$ cat config.mk
export PLATFORM = ihp-sg13g2
export DESIGN_NAME = tick_monitor
export DESIGN_NICKNAME = d
export VERILOG_FILES = /design/src/rtl/tick_monitor.sv
export SDC_FILE = /design/constraint.sdc
export NUM_CORES = 1
export LEC_CHECK = 0
export ABC_AREA = 0
export BUFFER_PORTS_ARGS = -buffer_cell sg13g2_buf_2
export CAP_MARGIN = 0
export CORE_ASPECT_RATIO = 1.4
export CORE_MARGIN = 20
export CORE_UTILIZATION = 41
export DETAILED_ROUTE_END_ITERATION = 16
export MAX_ROUTING_LAYER = Metal4
export SYNTH_ARGS = -nofsm -noshare
export SYNTH_HDL_FRONTEND = slang
export SYNTH_SLANG_ARGS = --single-unit
$ cat constraint.sdc
create_clock -name clk -period 1.3 [get_ports clk]
set_input_delay 0.26 -clock clk [delete_from_list [all_inputs] [get_ports clk]]
set_output_delay 0.26 -clock clk [all_outputs]
set_load 0.02 [all_outputs]
$ cat src/rtl/tick_monitor.sv
// Tick-interval monitor: measures the spacing of single-cycle ticks, declares lock, flags timeouts.
// Optional error counter built only when TICK_MONITOR_ERRCNT_EN is defined.
module tick_monitor #(
    parameter int EXPECTED   = 25,
    parameter int TOLERANCE  = 1,
    parameter int LOCK_COUNT = 4,
    parameter int WIDTH      = 16
) (
    input  logic             clk,
    input  logic             reset,
    input  logic             pulse,
    input  logic             clear,
    output logic [WIDTH-1:0] period,
    output logic             period_valid,
    output logic             locked,
    output logic             missing,
    output logic [7:0]       err_count
);

    localparam int GW = (LOCK_COUNT < 1) ? 1 : $clog2(LOCK_COUNT + 1);
    localparam logic [WIDTH-1:0] LO      = WIDTH'(EXPECTED - TOLERANCE);
    localparam logic [WIDTH-1:0] HI      = WIDTH'(EXPECTED + TOLERANCE);
    localparam logic [GW-1:0]    GOAL_M1 = GW'(LOCK_COUNT - 1);

    typedef enum logic [1:0] {S_IDLE, S_ACQUIRE, S_LOCKED} state_t;

    state_t           r_state, w_state_nxt;
    logic [WIDTH-1:0] r_cnt, w_cnt_nxt;
    logic [GW-1:0]    r_good, w_good_nxt;
    logic [WIDTH-1:0] r_period;
    logic             r_period_valid, r_locked, r_missing;
    logic             w_good_ivl, w_timeout, w_report, w_err, w_miss;

    always_comb begin
        w_state_nxt = r_state;
        w_cnt_nxt   = r_cnt;
        w_good_nxt  = r_good;
        w_report    = 1'b0;
        w_err       = 1'b0;
        w_miss      = 1'b0;
        w_good_ivl  = (r_cnt >= LO) && (r_cnt <= HI);
        w_timeout   = (r_state != S_IDLE) && !pulse && (r_cnt == HI);

        case (r_state)
            S_IDLE: begin
                w_cnt_nxt = '0;
                if (pulse) begin
                    w_state_nxt = S_ACQUIRE;
                    w_cnt_nxt   = WIDTH'(1);
                    w_good_nxt  = '0;
                end
            end
            S_ACQUIRE, S_LOCKED: begin
                w_cnt_nxt = pulse ? WIDTH'(1) : r_cnt + WIDTH'(1);
                if (pulse) begin
                    w_report = 1'b1;
                    if (w_good_ivl) begin
                        // In LOCKED the run counter is already at its goal and simply holds.
                        if (r_state == S_ACQUIRE) begin
                            w_good_nxt = r_good + GW'(1);
                            if (r_good == GOAL_M1)
                                w_state_nxt = S_LOCKED;
                        end
                    end else begin
                        w_err       = 1'b1;
                        w_good_nxt  = '0;
                        w_state_nxt = S_ACQUIRE;
                    end
                end else if (w_timeout) begin
                    w_miss      = 1'b1;
                    w_err       = 1'b1;
                    w_good_nxt  = '0;
                    w_cnt_nxt   = '0;
                    w_state_nxt = S_IDLE;
                end
            end
            default: begin
                w_state_nxt = S_IDLE;
                w_cnt_nxt   = '0;
                w_good_nxt  = '0;
            end
        endcase
    end

    always_ff @(posedge clk or posedge reset) begin
        if (reset) begin
            r_state        <= S_IDLE;
            r_cnt          <= '0;
            r_good         <= '0;
            r_period       <= '0;
            r_period_valid <= 1'b0;
            r_locked       <= 1'b0;
            r_missing      <= 1'b0;
        end else begin
            r_state        <= w_state_nxt;
            r_cnt          <= w_cnt_nxt;
            r_good         <= w_good_nxt;
            r_period_valid <= w_report;
            r_missing      <= w_miss;
            r_locked       <= (w_state_nxt == S_LOCKED);
            if (w_report)
                r_period <= r_cnt;
        end
    end

    assign period       = r_period;
    assign period_valid = r_period_valid;
    assign locked       = r_locked;
    assign missing      = r_missing;

`ifdef TICK_MONITOR_ERRCNT_EN
    logic [7:0] r_err_count;

    // clear wins over a same-cycle error
    always_ff @(posedge clk or posedge reset) begin
        if (reset)
            r_err_count <= 8'd0;
        else if (clear)
            r_err_count <= 8'd0;
        else if (w_err && (r_err_count != 8'hFF))
            r_err_count <= r_err_count + 8'd1;
    end

    assign err_count = r_err_count;
`else
    logic [1:0] w_unused;
    assign w_unused  = {clear, w_err};
    assign err_count = 8'd0;
`endif

endmodule
# Word-level counts from Yosys, hierarchy flattened
# Index checks and enable logic that the tools add are counted.
[word_totals] word_cells=50 ff_bits=40
[classes] n_mux=23 n_reduce_logical=8 n_addsub=2 n_eq_ne=8 magnitude_cmp=2
[ops] operator="$mux W16" n=3
[ops] operator="$pmux W16 S2" n=1
[ops] operator="$add A16 B1 Y16 const B" n=1
[ops] operator="$eq A16 B5 Y1 const B" n=1
[ops] operator="$ge A16 B5 Y1 const B" n=1
[ops] operator="$le A16 B5 Y1 const B" n=1
[ops] operator="$mux W3" n=5
[ops] operator="$mux W2" n=6
[ops] operator="$mux W1" n=6
[ops] operator="$pmux W3 S2" n=1
[ops] operator="$eq A2 B2 Y1 const B" n=2
[ops] operator="$ne A4 B4 Y1 const B" n=1
[ops] operator="$pmux W2 S2" n=1
[ops] operator="$add A3 B1 Y3 const B" n=1
[ops] operator="$eq A3 B2 Y1 const B" n=1
[ops] operator="$logic_and A1 B1 Y1" n=3
[ops] operator="$ne A3 B3 Y1 const B" n=1
[ops] operator="$reduce_and A3 Y1" n=1
[ops] operator="$eq A2 B1 Y1 const B" n=1
[ops] operator="$logic_not A2 Y1" n=1
[ops] operator="$ne A2 B2 Y1 const B" n=1
[ops] operator="$reduce_bool A2 Y1" n=1
[ops] operator="$reduce_or A2 Y1" n=1
[ops] operator="$logic_not A1 Y1" n=1

# Longest topological paths before layout
# Gate-level depths: netlist of run 1.
[logic_depth] word_depth=7 depth_mapped=7 mapped_depth_nobuf=5

# Worst setup path after synthesis of run 1
# OpenSTA, ideal clock, no wires.
[synth_timing] kind="reg-to-reg" from="reg r_cnt[0]" to="reg r_cnt[11]" t_required_ns=1.179 stages_incl_launch_ff=8 arrival_time_ns=0.978 setup_slack_ns=0.201 cell_sequence="dfrbpq_1 and3_1 buf_4 and4_1 buf_8 nand4_1 xor2_1 nor2_1"
[synth_between] elab_chain_len=5 word_cells_on_any_way=7 cone_classes="add/sub (1); eq/ne (1); mux (4); reduce/logical (1)"
[synth_rtl] item="start, declared" line="28" source="logic [WIDTH-1:0] r_cnt, w_cnt_nxt;"
[synth_rtl] item="start signal, assigned" line="96" source="r_cnt <= w_cnt_nxt;"
[synth_rtl] item="$add A16 B1 Y16 / $eq A16 B5 Y1 (equally long branches)" line="54, 42"
[synth_rtl] item="$mux W16 / $logic_and A1 B1 Y1 (equally long branches)" line="54, 42"
[synth_rtl] item="$mux W16" line="69" source="end else if (w_timeout) begin"
[synth_rtl] item="$mux W16 (*)" line="55" source="if (pulse) begin"
[synth_rtl] item="$pmux W16 S2 (*)" line="44" source="case (r_state)"
[synth_rtl] item="via w_cnt_nxt[11]" line="28"
# Mark *: on every way through the listed nets, which the timed path passes. The rest lies on a longest branch.
# A chain may end at the register's enable or synchronous reset.

# Worst setup path in the final report of run 1
[layout_timing] from="reg r_cnt[13]" to="reg r_state[0]"
[layout_between] elab_chain_len=5 word_cells_on_any_way=9 cone_classes="order compare (2); eq/ne (1); mux (4); reduce/logical (2)"
[layout_rtl] item="$ge A16 B5 Y1, or another cell as far along" line="41" source="w_good_ivl = (r_cnt >= LO) && (r_cnt <= HI);"
[layout_rtl] item="$logic_and A1 B1 Y1 (on tied branches)" line="41, 42"
[layout_rtl] item="$mux W2 (on tied branches)" line="57, 69"
[layout_rtl] item="$mux W2 (*)" line="55"
[layout_rtl] item="$pmux W2 S2 (*)" line="44"
[layout_rtl] item="via w_state_nxt[0]" line="27" source="state_t r_state, w_state_nxt;"
[layout_rtl] item="end signal, assigned" line="95" source="r_state <= w_state_nxt;"
[layout_rtl] item="end, declared" line="27"
# Marks and branches as above.

==> flow_summary.yaml, run 1 <==
status:
  outcome: "finished, final reports clean"
power_and_ir_drop:
  p_leak_nw: 267
  pwr_density_cell_nw_per_um2: 620
  p_comb_share_pct: 5.2
  p_clk_share_pct: 22.1
  swShare_pct: 14.5
  peakVddDrop_mv: 6.23
  design_power_total_mw: 2.28
  intPower_mw: 1.95
  power_frac_seq_pct: 72.7
  switchingPower_uw: 331
global_route:
  first_global_vias: 1271
  grt_max_degree: 9
  grt.total_usage_pct: 6.58
  gr-total-overflow: 0
  grt_pass1_wl_um: 8530
  antenna_found_initial: 0
synthesis:
  avgSynthCellArea_um2: 19.6
  netlist_area_um2: 3300
  yosysWarnings: 1
  yosysUniqueCellTypes: 27
  synth_seq_cells: 39
  ys_seq_area_share_pct: 57.9
  syn_inst: 168
detailed_routing:
  drt_wl_total_um: 5380
  via_count: 1250
  dr.pass1.iters: 4
  drtIter0Drc: 60
  avgViaCountPerCell: 5.98
  drcViolationCount: 0
  ant_nets: 0
  drt-wirelength-per-cell_um: 25.7
sta:
  period_share_pct: 89.4
  timing.max_slew.rel_slack_pct: 91.0
  clock_skew_ps: 3.89
  fmax_mhz: 861
  setup_tns_ps: 0
  layout_setup_ws_ps: 138
  finalMaxSlewViolations: 0
  setup_violations: 0
  drv_fanout: 0
  worst_pin_slew_ps: 227
  grt_setup_unrepaired: "no"
  fin_crit_ps: 1160
  timing.hold.ws_ps: 244
  finalHoldViolations: 0
floorplan:
  die-area_um2: 16900
  coreArea_um2: 7690
  die_w_um: 116
  initial_core_util_pct: 42.9
  die_y_um: 146
  rows: 27
  taps: 0
  io_pins: 31
placed_design:
  gp_congestion: 0.611
  placed_cells: 197
  place_area_um2: 3530
  pre_cts_ws_ps: 56.9
  dpl.hpwl_um: 4230
  portBuffers: 21
hold_path:
  hp-class: "in2reg"
clocking:
  cts_tree: "done"
  cts.sinks: 39
  cts.reportedPaths.clkPinSlew_ps: 40
  clk_path_buf_depth: 2
  root_buffer: "buf_4"
  insertion_delay_ps: 220
  numCtsBuffers: 9
  htreeDepth: 3
finish:
  fin_util_pct: 47.8
  num-nets-final: 214
  fill_cells: 446
  layout-drive-gt1-share_pct: 16.7
  final_common_cell: "dfrbpq_1"
  antenna_cells: 0
  fin_cells: 209
  area_growth_pct: 11.5
  mostFrequentLayoutCells: "dfrbpq_1 (39), buf_2 (24), nor2_1 (21), mux2_1 (15), buf_1 (13)"
  design_area_um2: 3680
setup_path:
  cp.arrival_ps: 1270
  crit_fanout: 5
  worstPathRequired_ps: 1410
  crit_path_start_kind: "flip-flop"
  crit_type: "reg2reg"
  crit_path_end_kind: "flip-flop"
run:
  cap_violations: 0
critical path, stage by stage, from the launching register on:
cell,delay [ps]
dfrbpq_1,230
nor4_1,230
nand4_1,190
or2_1,190
nor4_1,150
nor3_1,60
flip-flops by register name, indices dropped and copies added, names as in the netlist:
register / flops
locked: 1
missing: 1
period: 16
period_valid: 1
r_cnt: 16
r_good: 3
r_state: 1
logic make-up after synthesis:
logic type,synth area share [%]
AO/OA/AOI/OAI,6.05
XOR/XNOR,6.60
buffers and inverters,5.17
flip-flops,57.9
multiplexers,8.85
other,0.220
AND/OR/NAND/NOR,15.2
synthesized netlist by cell type:
master	number	share of area, %
a22oi_1	1	0.33
and3_1	2	0.77
nand4_1	4	1.3
tielo	1	0.22
and4_1	3	1.3
nand3_1	3	0.82
xnor2_1	3	1.3
nor3_1	3	0.82
inv_1	5	0.82
mux2_2	1	0.60
buf_4	3	1.3
buf_1	8	1.8
mux2_1	15	8.2
or2_1	1	0.27
nand2_1	9	2.0
o21ai_1	9	2.5
nor2b_1	1	0.27
xor2_1	12	5.3
a21o_1	2	0.77
and2_1	2	0.55
nand2b_1	3	0.82
buf_8	1	0.71
nor4_1	5	1.6
a21oi_1	9	2.5
dfrbpq_1	39	58
buf_2	2	0.55
nor2_1	21	4.6
power groups by stage:
stage / logic [mW] / clock network, mW / registers, mW
3_5_place_dp: 0.117 / 0 / 1.68
2_1_floorplan: 0.0758 / 0 / 1.69
5_1_grt: 0.129 / 0.572 / 1.66
4_1_cts: 0.118 / 0.522 / 1.66
3_3_place_gp: 0.114 / 0 / 1.68
6_report: 0.118 / 0.504 / 1.66
area by class of cell:
| class | instances | area, um^2 | share of cell area [%] |
|---|---|---|---|
| tie cells | 8 | 58.1 | 1.58 |
| multi-input cells | 109 | 1210 | 32.9 |
| clock inverters | 1 | 5.44 | 0.148 |
| inverters | 5 | 27.2 | 0.740 |
| repair buffers | 38 | 336 | 9.12 |
| flip-flops and latches | 39 | 1910 | 51.9 |
| clock buffers | 9 | 131 | 3.55 |
what timing repair did:
action,CTS,global route
setup endpoints to repair,0,7
hold buffers,0,0
setup buffers,0,2
resized for setup,0,1
metal layers:
layer / up-vias / part of all wire [%] / routed length (um) / global-route usage, %
Metal5: - / 0 / 0 / -
Metal4: 0 / 2.5 / 136 / 0
Metal3: 23 / 37 / 2020 / 6.24
Metal2: 555 / 60 / 3230 / 13.6
Metal1: 672 / - / - / -
worst paths after layout:
check	end	startpoint	slack [ps]	depth (start not counted)
worst min register to register	period[10]$_DFFE_PP0P_	period[10]$_DFFE_PP0P_	320	1
min in group asynchronous	r_cnt[8]$_DFF_PP0_	reset	370	2
worst min-delay path	r_cnt[0]$_DFF_PP0_	pulse	240	3
worst max-delay path	r_state[0]$_DFF_PP0_	r_cnt[13]$_DFF_PP0_	140	5
max in group asynchronous	period[10]$_DFFE_PP0P_	reset	620	4
worst max register to register	r_state[0]$_DFF_PP0_	r_cnt[13]$_DFF_PP0_	140	5
Power figures use the tool's default switching activity.
==> inputs of run 2 (changes only) <==
--- a/config.mk
+++ b/config.mk
@@ -11,3 +11,3 @@
 export CORE_ASPECT_RATIO = 1.4
-export CORE_MARGIN = 20
+export CORE_MARGIN = 25
 export CORE_UTILIZATION = 41
==> constraint.sdc (replaced) <==
create_clock -name clk -period 1.3 [get_ports clk]
set_input_delay 0.065 -clock clk [delete_from_list [all_inputs] [get_ports clk]]
set_output_delay 0.065 -clock clk [all_outputs]
set_load 0.02 [all_outputs]
==> run 2 against run 1 <==
Global-route usage is 0.86 points lower; clock power about the same; hold slack worse by 180 ps; cell count is 0.48% lower.
==> flow_summary.yaml, run 2 (synthesis gave the netlist of run 1 again) <==
setup_path:
  cp.arrival_ps: 1360
  rrSetupSlack_ps: 50
  r2r-end: "period[6]$_DFFE_PP0P_"
  crit_start: "locked$_DFF_PP0_"
  crit_path_cell_trace: "inv_1, nor2_1, o21ai_1, buf_2, buf_1, mux2_1"
  cpPeakStageDelay_ps: 270
  crit_cells: 6
  crit_fanout: 8
  crit_path_start_kind: "flip-flop"
  critical-path-top-delay-family: "buffers and inverters"
  critPathBufInv: 3
  rr_worst_depth: 6
  worstPathRequired_ps: 1410
  crit_path_end_kind: "flip-flop"
  cp_slowest_cell: "dfrbpq_1"
  crit_type: "reg2reg"
  r2r-start: "locked$_DFF_PP0_"
  setup.worst_path.end: "period[6]$_DFFE_PP0P_"
detailed_routing:
  drtIter0Drc: 105
  dr.pass1.iters: 4
  drcViolationCount: 0
  ant_nets: 0
  via_count: 1265
  drt_wl_total_um: 5500
  drt-wirelength-per-cell_um: 26.4
  avgViaCountPerCell: 6.08
global_route:
  grt_pass1_wl_um: 8630
  gr-total-overflow: 0
  grt.total_usage_pct: 5.72
  first_global_vias: 1312
  grt_max_degree: 9
  antenna_found_initial: 0
placed_design:
  place_area_um2: 3510
  pre_cts_ws_ps: 42.7
  dpl.hpwl_um: 4210
  placed_cells: 197
  gp_congestion: 0.607
  portBuffers: 21
clocking:
  numCtsBuffers: 9
  clk_path_buf_depth: 2
  cts_tree: "done"
  cts_resized: 0
  htreeDepth: 3
  cts.sinks: 39
  root_buffer: "buf_4"
  insertion_delay_ps: 220
  cts.reportedPaths.clkPinSlew_ps: 40
sta:
  finalMaxSlewViolations: 0
  fmax_mhz: 799
  setup_tns_ps: 0
  layout_setup_ws_ps: 48.8
  period_share_pct: 96.2
  drv_fanout: 0
  timing.hold.ws_ps: 64.4
  clock_skew_ps: 3.41
  worst_pin_slew_ps: 238
  fin_crit_ps: 1250
  setup_violations: 0
  timing.max_slew.rel_slack_pct: 90.5
  finalHoldViolations: 0
floorplan:
  coreArea_um2: 7690
  die_y_um: 156
  initial_core_util_pct: 42.9
  die_w_um: 126
  die-area_um2: 19600
  taps: 0
  io_pins: 31
  rows: 27
hold_path:
  hold_path_depth: 3
  hp-class: "in2reg"
finish:
  design_area_um2: 3650
  antenna_cells: 0
  area_growth_pct: 10.7
  mostFrequentLayoutCells: "dfrbpq_1 (39), buf_2 (22), nor2_1 (21), mux2_1 (15), buf_1 (15)"
  final_common_cell: "dfrbpq_1"
  fin_util_pct: 47.5
  num-nets-final: 213
  fin_cells: 208
  layout-drive-gt1-share_pct: 15.4
power_and_ir_drop:
  pwr_density_cell_nw_per_um2: 625
  design_power_total_mw: 2.28
  peakVddDrop_mv: 4.85
  p_leak_nw: 270
status:
  outcome: "finished, final reports clean"
run:
  cap_violations: 0
[run 2: cell types whose count changed in the layout (fill, tap and decap cells not counted)]
cell	delta
buf_8	-1
buf_2	-2
buf_1	+2
[run 2: worst min-delay path by stage]
stage	from	endpoint	slack (ps)
finish	pulse	r_cnt[0]$_DFF_PP0_	60
global route	pulse	r_cnt[0]$_DFF_PP0_	50
CTS	pulse	r_cnt[0]$_DFF_PP0_	50
detailed placement	pulse	r_cnt[0]$_DFF_PP0_	290
global placement	pulse	r_cnt[0]$_DFF_PP0_	280
floorplan	pulse	r_cnt[0]$_DFF_PP0_	160
[run 2: timing repair]
action                     CTS  global route
setup buffers                0             1
setup endpoints to repair    0            12
hold buffers                 0             0
[run 2: tightest hold or removal path: cells and delay by family]
family	cells	cell delay [ps]
buffers and inverters	1	100
AO/OA/AOI/OAI	2	90
[run 2: area by class of cell]
type                    count  area (um^2)
tie cells                   8         58.1
multi-input cells         109         1210
fillers                   441         4040
clock buffers               9          131
clock inverters             1         5.44
repair buffers             37          308
flip-flops and latches     39         1910
inverters                   5         27.2
[run 2: per-layer routing]
layer | track usage, % | routed length (um)
Metal2 | 11.2 | 3210
Metal3 | 5.89 | 2190
Metal4 | 0.0240 | 100
Metal5 | - | 0
[run 2: where the power goes]
group          internal (mW)  total [mW]  switching (mW)
sequential              1.65        1.66          0.0130
clock                  0.255       0.506           0.251
combinational         0.0451       0.116          0.0713
total                   1.95        2.28           0.335
